==> src/rtl/encoder_32_5.sv <==
`default_nettype none
// ============================================================================
// Module      : encoder_32_5
// Description : Collects 32 request pulses into a sticky pending register and
//               presents one eligible line as a 5-bit index with valid/ack.
// Revision    : 1.0  initial release
// ============================================================================
module encoder_32_5 #(
   parameter int ROUND_ROBIN = 0
) (
   input  logic        clock,
   input  logic        reset,
   input  logic [31:0] req,
   input  logic [31:0] mask,
   input  logic        ack,
   output logic [4:0]  idx,
   output logic        valid,
   output logic [31:0] pending
);

   localparam logic [0:0] IDLE    = 1'b0;
   localparam logic [0:0] PRESENT = 1'b1;

   logic [0:0]  state;
   logic [31:0] elig;
   logic [31:0] clr;
   logic [4:0]  sel_idx;
   logic        accept;

   // Selection sees only the registered pending bits, never same-cycle req.
   assign elig   = pending & mask;
   assign valid  = (state == PRESENT);
   assign accept = (state == PRESENT) && ack;
   assign clr    = accept ? (32'd1 << idx) : 32'd0;

   generate
      if (ROUND_ROBIN != 0) begin : g_rr
         logic [4:0] rr_ptr;
         logic [4:0] cand;

         // Descending scan so the candidate nearest rr_ptr+1 is assigned last.
         always_comb begin
            sel_idx = 5'd0;
            cand    = 5'd0;
            for (int j = 31; j >= 0; j--) begin
               cand = rr_ptr + 5'd1 + 5'(j);
               if (elig[cand]) begin
                  sel_idx = cand;
               end
            end
         end

         always_ff @(posedge clock) begin
            if (reset) begin
               rr_ptr <= 5'd31;
            end else if (accept) begin
               rr_ptr <= idx;
            end
         end
      end else begin : g_fixed
         always_comb begin
            sel_idx = 5'd0;
            for (int j = 31; j >= 0; j--) begin
               if (elig[j]) begin
                  sel_idx = 5'(j);
               end
            end
         end
      end
   endgenerate

   // A new request on the bit being acknowledged survives as a fresh event.
   always_ff @(posedge clock) begin
      if (reset) begin
         pending <= 32'd0;
         idx     <= 5'd0;
         state   <= IDLE;
      end else begin
         pending <= (pending & ~clr) | req;
         case (state)
            IDLE: begin
               if (elig != 32'd0) begin
                  idx   <= sel_idx;
                  state <= PRESENT;
               end
            end
            PRESENT: begin
               if (ack) begin
                  state <= IDLE;
               end
            end
            default: state <= IDLE;
         endcase
      end
   end

endmodule
`default_nettype wire

==> config.mk <==
export PLATFORM = ihp-sg13g2
export DESIGN_NAME = encoder_32_5
export DESIGN_NICKNAME = d
export VERILOG_FILES = /design/src/rtl/encoder_32_5.sv
export SDC_FILE = /design/constraint.sdc
export NUM_CORES = 1
export LEC_CHECK = 0
export ABC_AREA = 1
export BUFFER_PORTS_ARGS = -buffer_cell sg13g2_buf_4
export CORE_MARGIN = 20
export CORE_UTILIZATION = 50
export DETAILED_ROUTE_END_ITERATION = 6
export GPL_TIMING_DRIVEN = 0
export HOLD_SLACK_MARGIN = 0.15
export PLACE_DENSITY = 0.86
export REMOVE_ABC_BUFFERS = 1
export SYNTH_ARGS = -nofsm -noshare
export SYNTH_HDL_FRONTEND = slang
export SYNTH_SLANG_ARGS = --single-unit
==> constraint.sdc <==
create_clock -name clock -period 2 [get_ports clock]
set_input_delay 0.5 -clock clock [delete_from_list [all_inputs] [get_ports clock]]
set_output_delay 0.5 -clock clock [all_outputs]
set_load 0.05 [all_outputs]
---- Word level (Yosys, flattened, before mapping) ----
Index checks and enable logic that the tools add are counted.
storage, ports and cells
  output and inout bits ................... 38
  bits of input ports ..................... 67
  word-level logic and storage cells ...... 48
  register bits after elaboration ......... 38
cells by class
  reduce and logical (&&, ||, !) cells .... 3
  bitwise operators ....................... 5
  muxes and demuxes ....................... 36
  shifts and indexed selects .............. 1
operators by type and width
  kind                                                                count
  5-bit two-way mux                                                   32
  32-bit bitwise AND                                                  2
  32-bit two-way mux                                                  1
  32-bit NOT                                                          1
  32-bit bitwise OR                                                   1
  32-bit nonzero test                                                 1
  1-bit by 5-bit left shift with 32-bit output, first input constant  1
  1-bit two-way mux                                                   2
  1-bit one-hot mux with 2 select lines                               1
  2-bit AND reduction                                                 1
  1-bit logical AND                                                   1
  1-bit NOT                                                           1

---- Logic depth before layout (Yosys ltp) ----
  depth in word-level cells ............... 33
  mapped depth ............................ 34
  mapped depth without buffers ............ 34

---- Worst setup path before layout ----
OpenSTA, ideal clock, no wires.
  path kind ............................... input to register
  start ................................... input mask[31]
  end ..................................... register idx[0]
  buffers on the path ..................... 0
  stages .................................. 34
  library setup time ...................... 121 ps
  required time ........................... 1,879 ps
  path slack .............................. 101 ps
  arrival ................................. 1,778 ps
  cell sequence ........................... nand2_2 -> inv_2 -> nand2_2 -> nand2_2 -> nand2_2 -> nand2_2 -> nand2_2 -> nand2_2 -> nand2_2 -> nand2_2 -> nand2_2 -> nand2_2 -> nand2_2 -> nand2_2 -> nand2_2 -> nand2_2 -> nand2_2 -> nand2_2 -> nand2_2 -> nand2_2 -> nand2_2 -> nand2_2 -> nand2_2 -> nand2_2 -> nand2_2 -> nand2_2 -> nand2_2 -> nand2_2 -> nand2_2 -> nand2_2 -> nand2_2 -> nand2_2 -> nand2_2 -> a21oi_2
between the ends
  cells in the longest elaborated chain, start to end .. 33
  elaborated cells on any way between the ends .. 35
  those cells by class .................... 32 x mux; 1 x bitwise; 2 x reduce/logical
RTL lines
  element                          line  source
  from (decl)                      14    input logic [31:0] mask,
  32-bit bitwise AND *             31    assign elig = pending & mask;
  5-bit two-way mux (32 in a row)  64    if (elig[j]) begin
  to (signal assigned)             83    idx <= sel_idx;
  to (decl)                        16    output logic [4:0] idx,
Mark *: on every way between the ends. The rest lies on a longest branch, timed or not.
A chain may end at the register's enable or synchronous reset.

---- Worst setup path after layout ----
Same ends and word-level chain as after synthesis.

==> key figures <==
Run status
  • Run status: complete, no violations

GRT
  • Largest net degree at the start of global routing: 9
  • GRT Util Overall: 8.69%
  • Initial antenna violation count: 0
  • Vias in the first global route: 2516
  • First-pass GRT wire length: 16600 um
  • Aggregate global routing overflow: 0

Die
  • Starting Density: 53.1%
  • Tapcells: 0
  • Ports: 105
  • FP Rows: 23
  • Die Wd: 132 um
  • CORE AREA: 7930 sq um
  • Die Y: 132 um
  • DIE AREA: 17400 sq um

Final layout
  • Post-route insts no fill: 469
  • FF+latch area: 1860 sq um
  • P&R area growth vs syn: 46.1%
  • Finished Cell Area: 6150 sq um
  • Filler Cells Inserted: 353
  • Antenna Cells: 0
  • Total Nets Final: 536
  • Share of layout cells above drive strength 1: 37.3%
  • Multi-input combinational cell area: 1950 sq um

Yosys
  • Yosys top cell by area: dfrbpq_1
  • Count leader, synth: nand2_2
  • Syn Inst Count: 311
  • Count of different cell masters after synthesis: 18
  • Number of synthesized register bits: 38
  • Top post-synthesis cells by area: dfrbpq_1, nand2_2, a21oi_1
  • Synth top area share: 44.2%
  • Mean Syn Cell Area: 13.5 sq um
  • Ys Warns: 1
  • Top post-synthesis cells by count: nand2_2, inv_1, a21oi_1
  • Seq/Total Area, Yosys: 44.2%
  • Ys flop type: dfrbpq_1
  • Synth Cell Area: 4210 sq um

Power
  • P_sw: 0.000457 W
  • Logic pwr share: 23.1%
  • Pwr Density: 306 nW/um^2
  • Clock Power Share: 18.0%
  • Cell-internal power: 0.00143 W
  • Sequential Power Share: 59.0%
  • VDD IR max: 4240 uV
  • Total power: 0.00188 W
  • Sw Share: 24.3%
  • Lkg Pwr: 163 nW

Detailed routing
  • Via-to-Cell Ratio: 4.99
  • Metal2 WL: 5480 um
  • 1st-iter DRT viols: 94
  • # DRC: 0
  • Drt pass-1 iters: 4
  • Antenna Nets Post-Route: 0
  • Post-Route WL: 10900 um
  • Routed len/inst: 23.1 um
  • DR WL Metal3: 5090 um
  • Routed Metal4 length: 274 um
  • Routed via count: 2342

Placement
  • Placed cell count: 458
  • Placer congestion estimate: 0.564
  • HPWL Detailed: 9380 um
  • IO buf count: 104
  • Placed Area: 6000 sq um
  • Setup WS pre-CTS: -122 ps

Clock tree
  • Root Driver: buf_4
  • TritonCTS Buffers: 9
  • Worst-Skew Late Latency: 220 ps
  • Clk slew on worst S/H paths: 40 ps
  • # clock sinks: 38
  • H-tree Lvls: 3
  • CTS max path bufs: 2
  • CTS tree: built

Setup path
  • Worst-path fanout max: 2
  • WP data arrival: 1960 ps
  • CP most frequent cell: nand2_2
  • CP Capture Type: flip-flop
  • Sum of buffers and inverters on the critical path: 2
  • Kind of cell adding the most delay to the critical path: simple AND/OR/NAND/NOR gates
  • Crit path kind: in -> reg
  • Slowest stage delay, CP: 60 ps
  • Slowest stage cell, crit path: nand2_2
  • CP startpoint kind: input pin
  • WP data required: 2100 ps

Timing
  • Period Utilization, post-route: 93.3%
  • Achievable clock frequency: 536 MHz
  • Clk_skew: 4.90 ps
  • Slew HR: 91.4%
  • Final worst slack: 134 ps
  • Final Hold Fails: 0
  • Max-fanout violation count: 0
  • RSZ-0062 raised after global routing: no
  • Fin. max-slew vios: 0
  • Worst slew pin tran: 216 ps
  • Final Setup Violations: 0
  • Tmin final: 1870 ps

Job
  • Max Cap Violations: 0

Hold path
  • Hold Path Class: reg -> reg
-- flip-flops by register name, summed over array words and instances (netlist names) --
| signal | count |
|---|---|
| valid | 1 |
| idx | 5 |
| pending | 32 |
-- worst min-delay path: stages (launching register included) --
cell and delay [ps]:
dfrbpq_1 190, o21ai_1 50, a21oi_1 50
-- placed cells by master (no fill, tap or decap) --
cell type  netlist  layout
buf_4            0     112
nand2_2         59      59
inv_1           50      52
a21oi_1         40      40
nand2_1         39      39
o21ai_1         38      38
dfrbpq_1        38      38
tiehi            1      38
buf_1            8      16
nor2_1          13      13
nand4_1         12      12
nand2b_1         3       3
nor3_1           2       2
inv_2            2       2
nand3_1          1       1
nor2b_1          1       1
a21oi_2          1       1
a221oi_1         1       1
buf_8            2       1
-- stage by stage --
stage	setup TNS, ps	utilization [%]	hold WS, ps
6_report	0	77.6	323
5_1_grt	0	77.6	349
2_1_floorplan	0	-	436
3_3_place_gp	-84.4	74.2	308
3_5_place_dp	-122	75.7	313
4_1_cts	0	77.5	326
-- path summary, 6_finish.rpt --
kind	from	endpoint	slack, ps	cells after the start
setup reg to reg	pending[31]	idx[0]	230	34
setup / recovery	mask[31]	idx[0]	130	35
hold / removal	pending[7]	pending[7]	320	2
hold reg to reg	pending[7]	pending[7]	320	2
-- layer usage --
layer | track usage, % | part of all wire, % | vias to the layer above
Metal2 | 21.2 | 51 | 1005
Metal5 | 0 | 0 | -
Metal1 | - | - | 1302
Metal3 | 14.4 | 47 | 35
Metal4 | 0 | 2.5 | 0
-- what timing repair did --
| action | in CTS | in global routing |
|---|---|---|
| hold buffers | 0 | 0 |
| setup buffers | 0 | 0 |
| gates resized for setup | 0 | 1 |
| setup endpoints to repair | 0 | 1 |
-- power groups by stage --
| stage | Combinational (W) | Clock (W) | Sequential, W |
|---|---|---|---|
| CTS | 0.000434 | 0.000349 | 0.00111 |
| global placement | 0.000406 | 0 | 0.00113 |
| global route | 0.000470 | 0.000371 | 0.00111 |
| floorplan | 0.000147 | 0 | 0.00121 |
| detailed placement | 0.000433 | 0 | 0.00112 |
| finish | 0.000434 | 0.000338 | 0.00111 |
-- logic make-up after synthesis --
| group | after synthesis | share of synthesized area (%) |
|---|---|---|
| flops | 38 | 44.2 |
| simple gates | 130 | 28.8 |
| other cells | 1 | 0.172 |
| buf+inv | 62 | 9.31 |
| compound gates | 80 | 17.5 |
-- final cells by class --
cell class / count / share of cell area (%)
clock buffer: 9 / 2.12
clock inverter: 2 / 0.177
inverter: 52 / 4.66
multi-input combinational: 210 / 31.7
sequential: 38 / 30.3
tie: 38 / 4.48
timing repair buffer: 120 / 26.6
Note: power is estimated with default switching activity, not from simulation.
